File: src/rtl/blackjack_round_ctrl.sv
// -----------------------------------------------------------------------------
// blackjack_round_ctrl
//
// Round sequencer for the blackjack game. Owns the shared card source through a
// request/valid handshake, deals player/dealer/player/dealer, runs the player's
// hit/stand turn and the dealer's automatic draws, then compares the hands.
//
// Ports
//   clk        in   system clock, all logic on the rising edge
//   reset      in   synchronous, active-high reset
//   new_round  in   one-cycle pulse, starts a round from IDLE or RESULT
//   hit        in   one-cycle pulse, player requests a card (PLAYER only)
//   stand      in   one-cycle pulse, player ends the turn (PLAYER only)
//   card_req   out  request to the card source, held until card_valid
//   card_valid in   card source has a card on card_val
//   card_val   in   card rank, 1 = ace, 2-10 pip/face (0 and 11-15 count 10)
//   phand      out  player best total
//   dhand      out  dealer best total
//   busy       out  round in progress (not IDLE / RESULT)
//   result     out  00 none, 01 player win, 10 player lose, 11 push
//   state_out  out  current state code for the debug LEDs
// -----------------------------------------------------------------------------
module blackjack_round_ctrl #(
  parameter int DEALER_STAND = 17,
  parameter int BJ_LIMIT     = 21
) (
  input  logic       clk,
  input  logic       reset,
  input  logic       new_round,
  input  logic       hit,
  input  logic       stand,
  output logic       card_req,
  input  logic       card_valid,
  input  logic [3:0] card_val,
  output logic [4:0] phand,
  output logic [4:0] dhand,
  output logic       busy,
  output logic [1:0] result,
  output logic [2:0] state_out
);

  typedef enum logic [2:0] {
    S_IDLE   = 3'b000,
    S_DEAL   = 3'b001,
    S_PLAYER = 3'b010,
    S_PDRAW  = 3'b011,
    S_DEALER = 3'b100,
    S_DDRAW  = 3'b101,
    S_RESULT = 3'b110
  } state_t;

  localparam logic [1:0] RES_NONE = 2'b00;
  localparam logic [1:0] RES_WIN  = 2'b01;
  localparam logic [1:0] RES_LOSE = 2'b10;
  localparam logic [1:0] RES_PUSH = 2'b11;

  localparam logic [4:0] STAND_T = 5'(DEALER_STAND);
  localparam logic [4:0] LIMIT_T = 5'(BJ_LIMIT);

  state_t     state;
  logic [4:0] p_hard, d_hard;
  logic       p_ace, d_ace;
  logic [1:0] deal_cnt;

  logic       handshake;
  logic [4:0] card_pts;
  logic       card_is_ace;
  logic       to_player, to_dealer;
  logic [4:0] p_hard_nx, d_hard_nx;
  logic       p_ace_nx, d_ace_nx;
  logic [4:0] p_best_nx, d_best_nx;

  // An ace counts 11 instead of 1 whenever that does not push the hand over 21.
  function automatic logic [4:0] best_of(input logic [4:0] hard, input logic ace);
    return (ace && hard <= 5'd11) ? hard + 5'd10 : hard;
  endfunction

  // Player is never bust on entry to the compare; a player bust ends in PDRAW.
  function automatic logic [1:0] compare(input logic [4:0] p, input logic [4:0] d);
    if (d > LIMIT_T)  return RES_WIN;
    else if (p > d)   return RES_WIN;
    else if (p < d)   return RES_LOSE;
    else              return RES_PUSH;
  endfunction

  // card_req is only ever raised in a draw state, so a handshake always
  // belongs to the current draw step and a stray card_valid is ignored.
  assign handshake   = card_req && card_valid;
  assign card_pts    = (card_val == 4'd0 || card_val > 4'd10) ? 5'd10 : {1'b0, card_val};
  assign card_is_ace = (card_val == 4'd1);

  // Deal order is player, dealer, player, dealer: even counts go to the player.
  assign to_player = handshake && (state == S_PDRAW || (state == S_DEAL && !deal_cnt[0]));
  assign to_dealer = handshake && (state == S_DDRAW || (state == S_DEAL &&  deal_cnt[0]));

  // Hands after the card accepted this cycle, so the FSM can decide on the
  // new totals in the same cycle the card is sampled.
  always_comb begin
    // NOTE: every output of a combinational block gets a default first, so no
    // path leaves a variable unassigned and no latch is inferred.
    p_hard_nx = p_hard;
    p_ace_nx  = p_ace;
    d_hard_nx = d_hard;
    d_ace_nx  = d_ace;
    if (to_player) begin
      p_hard_nx = p_hard + card_pts;
      p_ace_nx  = p_ace | card_is_ace;
    end
    if (to_dealer) begin
      d_hard_nx = d_hard + card_pts;
      d_ace_nx  = d_ace | card_is_ace;
    end
    p_best_nx = best_of(p_hard_nx, p_ace_nx);
    d_best_nx = best_of(d_hard_nx, d_ace_nx);
  end

  assign busy      = (state != S_IDLE) && (state != S_RESULT);
  assign state_out = state;

  always_ff @(posedge clk) begin
    if (reset) begin
      // NOTE: state uses non-blocking assignments so every register samples
      // the pre-edge values; blocking here would create ordering races.
      state    <= S_IDLE;
      card_req <= 1'b0;
      deal_cnt <= 2'd0;
      p_hard   <= 5'd0;
      p_ace    <= 1'b0;
      d_hard   <= 5'd0;
      d_ace    <= 1'b0;
      phand    <= 5'd0;
      dhand    <= 5'd0;
      result   <= RES_NONE;
    end else begin
      p_hard <= p_hard_nx;
      p_ace  <= p_ace_nx;
      d_hard <= d_hard_nx;
      d_ace  <= d_ace_nx;
      phand  <= p_best_nx;
      dhand  <= d_best_nx;

      case (state)
        S_IDLE, S_RESULT: begin
          if (new_round) begin
            state    <= S_DEAL;
            deal_cnt <= 2'd0;
            p_hard   <= 5'd0;
            p_ace    <= 1'b0;
            d_hard   <= 5'd0;
            d_ace    <= 1'b0;
            phand    <= 5'd0;
            dhand    <= 5'd0;
            result   <= RES_NONE;
          end
        end

        S_DEAL: begin
          if (handshake) begin
            // Dropping card_req for a cycle keeps one valid cycle from
            // feeding two consecutive deal cards.
            card_req <= 1'b0;
            deal_cnt <= deal_cnt + 2'd1;
            if (deal_cnt == 2'd3)
              state <= (p_best_nx == LIMIT_T) ? S_DEALER : S_PLAYER;
          end else if (!card_req) begin
            card_req <= 1'b1;
          end
        end

        S_PLAYER: begin
          if (stand)    state <= S_DEALER;
          else if (hit) state <= S_PDRAW;
        end

        S_PDRAW: begin
          if (handshake) begin
            card_req <= 1'b0;
            if (p_best_nx > LIMIT_T) begin
              state  <= S_RESULT;
              result <= RES_LOSE;
            end else if (p_best_nx == LIMIT_T) begin
              state <= S_DEALER;
            end else begin
              state <= S_PLAYER;
            end
          end else if (!card_req) begin
            card_req <= 1'b1;
          end
        end

        S_DEALER: begin
          if (dhand < STAND_T) begin
            state <= S_DDRAW;
          end else begin
            state  <= S_RESULT;
            result <= compare(phand, dhand);
          end
        end

        S_DDRAW: begin
          if (handshake) begin
            card_req <= 1'b0;
            state    <= S_DEALER;
          end else if (!card_req) begin
            card_req <= 1'b1;
          end
        end

        default: begin
          state    <= S_IDLE;
          card_req <= 1'b0;
        end
      endcase
    end
  end

endmodule

File: config.mk
export PLATFORM = ihp-sg13g2
export DESIGN_NAME = blackjack_round_ctrl
export DESIGN_NICKNAME = d
export VERILOG_FILES = /design/src/rtl/blackjack_round_ctrl.sv
export SDC_FILE = /design/constraint.sdc
export NUM_CORES = 1
export LEC_CHECK = 0
export ABC_AREA = 1
export ABC_CLOCK_PERIOD_IN_PS = 2000
export BUFFER_PORTS_ARGS = -buffer_cell sg13g2_buf_2
export CORE_UTILIZATION = 59
export CTS_CLUSTER_SIZE = 7
export DETAILED_ROUTE_END_ITERATION = 10
export PLACE_DENSITY_LB_ADDON = 0.2
export RECOVER_POWER = 50
export SYNTH_ARGS = -nofsm -noshare
export SYNTH_HDL_FRONTEND = slang
export SYNTH_SLANG_ARGS = --single-unit
File: constraint.sdc
create_clock -name clk -period 2 [get_ports clk]
set_input_delay 0.3 -clock clk [delete_from_list [all_inputs] [get_ports clk]]
set_output_delay 0.3 -clock clk [all_outputs]
set_load 0.01 [all_outputs]
==> qor.yml, run 1 <==
synth:
  ys_ff_latch: 28
  synth.avg_cell_area_um2: 12.73
  yosys_warnings: 1
  netlist_instances: 276
  synth_seq_area_share_pct: 39.03
  synth_cell_types: 27
  syn_area_um2: 3514
cts:
  path_clk_slew_ns: 0.05
  cts.sinks: 28
  numCtsBuffers: 5
  root_buffer: "buf_4"
  ctsHoldBuffers: 0
  clk_latency_ns: 0.20
  cts_max_path_buffers: 2
  cts_tree: "done"
  cts-htree-levels: 2
timing:
  finClkSkew_ns: 0.004653
  max_slew.worst_pin.slew_ns: 0.3497
  slew_violations: 0
  fin_crit_ns: 1.841
  hold_ws_ns: 0.2308
  timing_hold_violations_final: 0
  drv_fanout: 0
  timing.fmax_mhz: 543.1
  setup_viol: 0
  max-slew-margin-rel_pct: 86.05
  layout_worst_path_cycle_share_pct: 92.06
  rsz0062_at_grt: "no"
  setup_tns_ns: 0
grt:
  grtUsageTotal_pct: 6.659
  grt_pass1_wl_um: 9439
  grt_pass1_vias: 1789
  antenna_found_initial: 0
  overflow: 0
  grt_max_degree: 9
setup_path:
  critPathLaunch: "state_out[0]"
  critical-path-max-stage-delay_ns: 0.23
  slowest_stage: "dfrbpq_2"
  critPathCapture: "result[1]"
  endpoint_kind: "flip-flop"
  worst-r2r-setup-slack_ns: 0.16
  cp.required_ns: 2.07
  criticalPathCategory: "flip-flop to flip-flop"
  r2r-start: "state_out[0]"
  crit_top_cell: "nand2_2"
  crit_fanout: 6
  r2r_cells: 19
  crit_path_cell_trace: "inv_4 -> nor2_2 -> inv_2 -> nor2_2 -> inv_2 -> nor2_2 -> o21ai_1 -> buf_2 -> inv_2 -> nand3_1 -> nand3_1 -> nand2_2 -> o21ai_1 -> and2_1 -> nand2_2 -> nand2_2 -> nand2_2 -> nand2b_2 -> nor2b_2"
  cp.arrival_ns: 1.91
  rr_endpoint: "result[1]"
  setup.worst_path.start_class: "flip-flop"
pwr:
  comb_power_share_pct: 32.7
  pwr-share-clk_pct: 12.5
  switching_share_pct: 29.37
  cellPowerDensity_nw_per_um2: 410.5
  p_sw_uw: 487.1
  p_int_uw: 1171
  p_leak_uw: 0.1230
  ir_worst_vdd_uv: 4295
  seqPwrFrac_pct: 54.8
  p_total_uw: 1659
floorplan:
  n_tap_cell: 0
  start_util_pct: 60.53
  die_w_um: 112.2
  io_pins: 27
  core_um2: 5806
  fp.dieH_um: 112.2
  die_area_um2: 12580
  rows: 20
drt:
  antenna_left: 0
  drcViolationCount: 0
  wl_um: 5780
  via_count: 1796
  dr.pass1.iters: 4
  metal3_length_um: 2567
  wire_per_inst_um: 17.00
  wl_metal4_um: 82
  avgViaCountPerCell: 5.282
  drt_iter0_markers: 81
  drt-metal2-wl_um: 3130
  routed.top_layer: "Metal4"
finish:
  num-nets-final: 352
  num_antenna_cells: 0
  postLayoutCoreUtil_pct: 69.59
  drive_gt1_share_pct: 15.00
  synthToLayoutAreaGrowth_pct: 14.97
  design_area_um2: 4041
  nFillCells: 324
placement:
  port_buffers: 26
  gp_congestion: 0.4355
  dpl.hpwl_um: 4734
  dpl_cell_area_um2: 3968
status:
  run_status: "finished clean"
flow_run:
  max_cap_violations: 0
worst_hold_path:
  min_path_type: "input pin to flip-flop"
==> cell usage in the layout, fill, tap and decap left out, drive strengths merged <==
master and count:
a21o 6, a21oi 24, a22oi 6, and2 4, and3 3, buf 40, dfrbpq 28, inv 49
nand2 46, nand2b 6, nand3 17, nand4 1, nor2 38, nor2b 11, nor3 8, o21ai 14
tiehi 28, xnor2 9, xor2 2
==> per-stage QoR <==
step	worst slack, ns	cells
6_report	0.1588	340
5_1_grt	0.003772	340
4_1_cts	0.06293	337
3_5_place_dp	0.006644	332
3_3_place_gp	0.07795	332
2_1_floorplan	0.3143	303
==> cells in the mapped netlist (all sizes together) <==
cell / n / area share [%]
nand4: 1 / 0.31
nand3: 17 / 4.4
a21o: 6 / 2.2
nand2: 46 / 11
dfrbpq: 28 / 39
a21oi: 24 / 6.7
nor2: 38 / 8.5
nand2b: 6 / 1.9
nor3: 8 / 2.3
and2: 4 / 1.0
nor2b: 11 / 3.1
xor2: 2 / 0.83
tiehi: 1 / 0.21
and3: 3 / 1.1
xnor2: 9 / 3.7
buf: 3 / 0.62
inv: 49 / 8.0
a22oi: 6 / 1.9
o21ai: 14 / 3.6
==> layout make-up <==
| cell class | instances | area, um2 | area share [%] |
|---|---|---|---|
| tie | 28 | 203.2 | 5.029 |
| sequential | 28 | 1374 | 33.99 |
| clock buffer | 5 | 72.58 | 1.796 |
| multi-input combinational | 195 | 1836 | 45.44 |
| timing repair buffer | 35 | 274.0 | 6.780 |
| inverter | 49 | 281.2 | 6.960 |
==> what timing repair did <==
action,CTS,global route
setup endpoints to repair,0,4
setup buffers,0,3
resized for setup,0,2
==> routing by layer <==
layer | up-vias | track usage (%)
Metal5 | - | 0
Metal3 | 32 | 10.73
Metal2 | 770 | 16.61
Metal1 | 994 | -
Metal4 | 0 | 0
==> worst min path at each step <==
stage | startpoint | endpoint | slack, ns | cells past startpoint
3_3_place_gp | deal_cnt[1] | deal_cnt[1] | 0.27 | 2
5_1_grt | reset | card_req | 0.22 | 2
6_report | reset | card_req | 0.23 | 2
2_1_floorplan | deal_cnt[1] | deal_cnt[1] | 0.26 | 2
4_1_cts | reset | card_req | 0.22 | 2
3_5_place_dp | deal_cnt[1] | deal_cnt[1] | 0.28 | 2
==> power by group through the flow <==
stage | clock, uW | sequential, uW | combinational [uW]
global route | 234 | 918 | 602
global placement | 0 | 918 | 530
floorplan | 0 | 919 | 390
CTS | 216 | 907 | 548
finish | 207 | 909 | 542
detailed placement | 0 | 918 | 546
==> critical path: cells and delay by family (launching register included) <==
kind	cells	cell delay [ns]
and+or+nand+nor	12	0.93
buffers and inverters	5	0.32
AOI/OAI and AO/OA	2	0.24
DFF	1	0.23
==> flip-flops by register name (all words and copies together), names as in the netlist <==
name and flops:
phand 5, result 2, dhand 5, state_out 3, card_req 1, d_hard 4
d_ace 1, p_hard 4, deal_cnt 2, p_ace 1
==> logic make-up after synthesis <==
group                     count (synthesis)  share of synthesized area [%]
xor gates and xnor gates                 11                          4.543
buffers and inverters                    52                          8.622
DFF                                      28                          39.03
other                                     1                         0.2065
AOI/OAI and AO/OA                        50                          14.29
and+or+nand+nor                         134                          33.30
Power figures use the tool's default switching activity.
==> run 2, diff against run 1 <==
--- a/config.mk
+++ b/config.mk
@@ -8,10 +8,12 @@
 export ABC_AREA = 1
 export ABC_CLOCK_PERIOD_IN_PS = 2000
 export BUFFER_PORTS_ARGS = -buffer_cell sg13g2_buf_2
-export CORE_UTILIZATION = 59
+export CELL_PAD_IN_SITES_DETAIL_PLACEMENT = 1
+export CELL_PAD_IN_SITES_GLOBAL_PLACEMENT = 2
+export CORE_UTILIZATION = 36
 export CTS_CLUSTER_SIZE = 7
 export DETAILED_ROUTE_END_ITERATION = 10
-export PLACE_DENSITY_LB_ADDON = 0.2
+export PLACE_DENSITY = 0.91
 export RECOVER_POWER = 50
 export SYNTH_ARGS = -nofsm -noshare
 export SYNTH_HDL_FRONTEND = slang
==> qor.yml, run 2 (synthesis results as in run 1) <==
pwr:
  cellPowerDensity_nw_per_um2: 412.0  # +0.38%
  switching_share_pct: 29.90  # +0.53 points
  ir_worst_vdd_uv: 3110  # -28%
  comb_power_share_pct: 33.2  # +0.5 points
  p_leak_uw: 0.3035  # +150%
  p_sw_uw: 501.7  # +3.0%
  pwr-share-clk_pct: 12.9  # +0.4 points
  p_int_uw: 1176  # +0.42%
  seqPwrFrac_pct: 54.0  # -0.8 points
drt:
  wl_metal4_um: 21  # -74%
  dr.pass1.iters: 4  # unchanged
  drt-metal2-wl_um: 3805  # +22%
  antenna_left: 0  # unchanged
  wl_um: 6765  # +17%
  drcViolationCount: 0  # unchanged
  via_count: 1770  # -1.4%
  metal3_length_um: 2937  # +14%
  drt_iter0_markers: 78  # -3.7%
  wire_per_inst_um: 19.61  # +15%
  avgViaCountPerCell: 5.130  # -2.9%
floorplan:
  die_area_um2: 17900  # +42%
  n_tap_cell: 0  # unchanged
  core_um2: 9299  # +60%
  start_util_pct: 37.80  # -23 points
  io_pins: 27  # unchanged
  rows: 25  # +25%
  fp.dieH_um: 133.8  # +19%
  die_w_um: 133.8  # +19%
setup_path:
  crit_path_cell_trace: "buf_2 -> nor2_2 -> nand3_1 -> nand2_2 -> nand2_2 -> inv_2 -> a21oi_2 -> nand2_2 -> nand2_1 -> nand2_1 -> nand3_1 -> nand3_1 -> nand2_2 -> nor3_2 -> buf_1 -> xnor2_1 -> nor2b_1 -> a21o_1 -> a21oi_1"
  path_buf_inv: 3  # -2
  crit_top_cell: "nand2_2"
  criticalPathCategory: "input pin to flip-flop"
  cp.required_ns: 2.07  # about the same
  crit_fanout: 4  # -2
  cp.arrival_ns: 1.88  # -0.03 ns
  cp_top_family: "simple AND/OR/NAND/NOR gates"
  slowest_stage: "nand3_1"
  critical-path-max-stage-delay_ns: 0.16  # -0.07 ns
  endpoint_kind: "flip-flop"
  setup.worst_path.start_class: "input pin"
  r2r-start: "state_out[2]"
  critPathLaunch: "card_val[3]"
timing:
  max-slew-margin-rel_pct: 84.58  # -1.5 points
  drv_fanout: 0  # unchanged
  finClkSkew_ns: 0.005202  # +0.0005483 ns
  hold_ws_ns: 0.2333  # +0.002427 ns
  fin_crit_ns: 1.810  # -0.03127 ns
  timing.fmax_mhz: 552.5  # +1.7%
  slew_violations: 0  # unchanged
  rsz0062_at_grt: "no"
  timing_hold_violations_final: 0  # unchanged
  layout_worst_path_cycle_share_pct: 90.50  # -1.6 points
  setup_viol: 0  # unchanged
  max_slew.worst_pin.slew_ns: 0.3866  # +0.03693 ns
grt:
  grt_pass1_vias: 1925  # +7.6%
  grt_pass1_wl_um: 11260  # +19%
  antenna_found_initial: 0  # unchanged
  overflow: 0  # unchanged
  grtUsageTotal_pct: 5.525  # -1.1 points
  grt_max_degree: 9  # unchanged
placement:
  port_buffers: 26  # unchanged
  gp_congestion: 0.4442  # +2.0%
  dpl.hpwl_um: 5660  # +20%
  dp_cells: 336  # +1.2%
finish:
  reg_top3: "dhand: 5 flops, phand: 5 flops"
  synthToLayoutAreaGrowth_pct: 15.90
  drive_gt1_share_pct: 14.49  # -0.51 points
  num_antenna_cells: 0  # unchanged
  final_common_cell: "inv_1"
  postLayoutCoreUtil_pct: 43.80  # -26 points
  layout_common_cells: "inv_1 (43), nand2_1 (34), nor2_1 (32)"
  layoutNonFillerInstCount: 345  # +1.5%
  num-nets-final: 357  # +1.4%
cts:
  cts_max_path_buffers: 2  # unchanged
  cts.sinks: 28  # unchanged
  path_clk_slew_ns: 0.05  # about the same
  root_buffer: "buf_4"
  numCtsBuffers: 5  # unchanged
  cts-htree-levels: 2  # unchanged
  clk_latency_ns: 0.20  # about the same
  cts_tree: "done"
status:
  run_status: "finished clean"
worst_hold_path:
  min_from: "reset"
  min_path_type: "input pin to flip-flop"
flow_run:
  max_cap_violations: 0  # unchanged
==> run 2: changes by cell type in the layout (fill, tap and decap cells not counted) <==
cell | previous run | this run
nand2_2 | 13 | 12
nand2_1 | 33 | 34
buf_1 | 24 | 29
==> run 2: layer usage <==
metal   global-route usage (%)  up-vias  share of wire, %
Metal1                       -     1011                 -
Metal5                       0        -                 0
Metal2                   13.69      749                56
Metal4                       0        0              0.31
Metal3                   8.951       10                43
==> run 2: path summary, 6_finish.rpt <==
check	depth (start not counted)	slack (ns)	end
max	19	0.19	state_out[1]
min	2	0.23	card_req
max reg2reg	17	0.20	state_out[1]
min reg2reg	2	0.29	deal_cnt[1]
==> run 2: final cells by class <==
cell class              instances  area, um2
multi-input cells             195       1833
tie cells                      28      203.2
clock buffers                   5      72.58
fillers                       726       5225
repair buffers                 40      310.3
flip-flops and latches         28       1374
inverters                      49      281.2
==> run 2: power groups by stage <==
stage | clock network (uW) | registers, uW | logic (uW)
global placement | 0 | 917 | 561
finish | 216 | 906 | 557
detailed placement | 0 | 917 | 574
global route | 248 | 912 | 633
floorplan | 0 | 919 | 390
CTS | 228 | 905 | 577
==> run 2: per-stage QoR <==
step	setup slack [ns]	cell area, um2	setup TNS [ns]	total power (uW)
after floorplan	0.3143	3710	0	1310
after global placement	0.02004	3997	0	1477
after detailed placement	-0.02540	3997	-0.04484	1492
after CTS	0.1156	4070	0	1710
after global routing	0.01506	4073	0	1793
final	0.1900	4073	0	1678
==> run 2: timing repair <==
| item | CTS | global route |
|---|---|---|
| resized for setup | 0 | 2 |
| setup endpoints to repair | 0 | 4 |
| setup buffers | 0 | 4 |
| hold buffers | 0 | 0 |
==> run 2: worst reg2reg max path: cells and delay by family, from the launching register on <==
family                 cells  stage delay [ns]
AND/OR/NAND/NOR            8             0.70
buffers and inverters      5             0.37
AO/OA/AOI/OAI              3             0.26
flip-flops                 1             0.23
XOR/XNOR                   1             0.11
==> run 3, diff against run 2 <==
--- a/config.mk
+++ b/config.mk
@@ -7,13 +7,13 @@
 export LEC_CHECK = 0
 export ABC_AREA = 1
 export ABC_CLOCK_PERIOD_IN_PS = 2000
-export BUFFER_PORTS_ARGS = -buffer_cell sg13g2_buf_2
 export CELL_PAD_IN_SITES_DETAIL_PLACEMENT = 1
 export CELL_PAD_IN_SITES_GLOBAL_PLACEMENT = 2
-export CORE_UTILIZATION = 36
+export CORE_UTILIZATION = 39
 export CTS_CLUSTER_SIZE = 7
 export DETAILED_ROUTE_END_ITERATION = 10
-export PLACE_DENSITY = 0.91
+export DONT_BUFFER_PORTS = 1
+export PLACE_DENSITY = 0.92
 export RECOVER_POWER = 50
 export SYNTH_ARGS = -nofsm -noshare
 export SYNTH_HDL_FRONTEND = slang
==> qor.yml, run 3 (synthesis results as in run 1) <==
cts:
  root_buffer: "buf_4"
  path_clk_slew_ns: 0.05  # about the same
  cts-htree-levels: 2  # unchanged
  cts_max_path_buffers: 2  # unchanged
  clk_latency_ns: 0.20  # about the same
  numCtsBuffers: 5  # unchanged
  cts.sinks: 28  # unchanged
  ctsHoldBuffers: 0  # unchanged
  cts_tree: "done"
finish:
  design_area_um2: 3845  # -5.6%
  num-nets-final: 328  # -8.1%
  reg_top3: "dhand: 5 flops, phand: 5 flops"
  drive_gt1_share_pct: 12.97  # -1.5 points
  final_common_cell: "inv_1"
  num_antenna_cells: 0  # unchanged
  synthToLayoutAreaGrowth_pct: 9.396
  layout_common_cells: "inv_1 (42), nand2_1 (35), nor2_1 (32)"
pwr:
  ir_worst_vdd_uv: 2390  # -23%
  p_leak_uw: 0.2710  # -11%
  cellPowerDensity_nw_per_um2: 428.9  # +4.1%
worst_hold_path:
  hold_end: "card_req"
  min_path_type: "input pin to flip-flop"
  hold_depth: 1  # -1
  min_from: "reset"
status:
  run_status: "finished clean"
grt:
  grt_max_degree: 9  # unchanged
  grt_pass1_wl_um: 10970  # -2.6%
  grt_pass1_vias: 1837  # -4.6%
  grtUsageTotal_pct: 5.571  # +0.047 points
  overflow: 0  # unchanged
  antenna_found_initial: 0  # unchanged
drt:
  antenna_left: 0  # unchanged
  dr.pass1.iters: 4  # unchanged
  wire_per_inst_um: 21.06  # +7.4%
  via_count: 1685  # -4.8%
  drt_iter0_markers: 69  # -12%
  avgViaCountPerCell: 5.332  # +3.9%
  wl_um: 6656  # -1.6%
  drcViolationCount: 0  # unchanged
timing:
  finClkSkew_ns: 0.005660  # +0.0004577 ns
  layout_worst_path_cycle_share_pct: 91.75  # +1.3 points
  max_slew.worst_pin.slew_ns: 0.3803  # -0.006295 ns
  max-slew-margin-rel_pct: 84.83  # +0.25 points
  drv_fanout: 0  # unchanged
  setup_viol: 0  # unchanged
  fin_crit_ns: 1.835  # +0.02500 ns
  slew_violations: 0  # unchanged
  layout_setup_ws_ns: 0.1650  # -0.02500 ns
  timing.fmax_mhz: 545.0  # -1.4%
  timing_hold_violations_final: 0  # unchanged
placement:
  dpl.hpwl_um: 5571  # -1.6%
  dpl_cell_area_um2: 3754  # -6.1%
  port_buffers: 0  # -100%
  gp_congestion: 0.4828  # +8.7%
  pre_cts_ws_ns: 0.04896  # +0.07436 ns
floorplan:
  rows: 24  # -4.0%
  io_pins: 27  # unchanged
  n_tap_cell: 0  # unchanged
  die_w_um: 129.9  # -2.9%
  start_util_pct: 40.97  # +3.2 points
  core_um2: 8578  # -7.7%
  fp.dieH_um: 129.9  # -2.9%
  die_area_um2: 16880  # -5.7%
setup_path:
  setup.worst_path.start_class: "flip-flop"
  cp.required_ns: 2.08  # about the same
  cp.arrival_ns: 1.92  # +0.04 ns
  r2r-start: "state_out[0]"
  worst-r2r-setup-slack_ns: 0.17  # -0.03 ns
  criticalPathCategory: "flip-flop to flip-flop"
  rr_endpoint: "result[0]"
  endpoint_kind: "flip-flop"
  crit_fanout: 5  # +1
  r2r_cells: 20  # +3
flow_run:
  max_cap_violations: 0  # unchanged
[run 3: cell count changes in the layout (fill, tap and decap cells not counted), sizes merged]
| cell | previous run | this run |
|---|---|---|
| buf | 45 | 16 |
[run 3: area by class of cell]
type / count / area (um2)
clock buffer: 5 / 72.58
fill: 677 / 4734
inverter: 49 / 283.0
multi-input combinational: 195 / 1829
sequential: 28 / 1375
tie: 28 / 203.2
timing repair buffer: 11 / 81.65
[run 3: repair_timing]
action,CTS,global route
endpoints found under the setup margin,0,4
setup buffers,0,2
gates resized for setup,0,3
[run 3: critical path, cell delays in order, from the launching register on]
cell	delay, ns
dfrbpq_2	0.21
inv_4	0.04
nor2_2	0.07
inv_2	0.05
nor2_2	0.07
inv_2	0.04
nor2_2	0.07
o21ai_1	0.08
buf_2	0.12
inv_2	0.07
nand2_1	0.07
xnor2_1	0.21
nor3_2	0.11
nor2b_1	0.07
nand2_1	0.07
nand2_1	0.06
nand2_2	0.06
nand2_2	0.05
nand2_2	0.07
nand2b_2	0.04
nor2b_2	0.09
[run 3: per-stage QoR]
stage | utilization (%) | hold slack (ns) | TNS [ns] | power (uW) | instances
after floorplan | - | 0.2624 | 0 | 1310 | 303
after global placement | 43.76 | 0.2735 | 0 | 1426 | 309
after detailed placement | 43.76 | 0.2813 | 0 | 1442 | 309
after CTS | 44.61 | 0.1367 | 0 | 1661 | 314
after global routing | 44.82 | 0.1259 | -0.008901 | 1756 | 316
final | 44.82 | 0.1423 | 0 | 1649 | 316
[run 3: how the worst max path moves through the flow]
stage                       from         to  depth (start not counted)
detailed placement   card_val[3]  result[0]                         16
global route        state_out[0]  result[0]                         21
CTS                 state_out[2]  result[0]                         17
finish              state_out[0]  result[0]                         20
floorplan            card_val[3]  result[0]                         20
global placement     card_val[2]  result[0]                         19
[run 3: metal layers]
layer	GRT usage [%]	wire, um
Metal5	0	0
Metal4	0	42
Metal3	9.238	3060
Metal2	13.57	3554
[run 3: power by group]
part / internal [uW] / switching (uW) / total (uW)
logic: 200 / 321 / 522
clock network: 92.8 / 124 / 217
registers: 860 / 50.7 / 910
total: 1150 / 496 / 1650
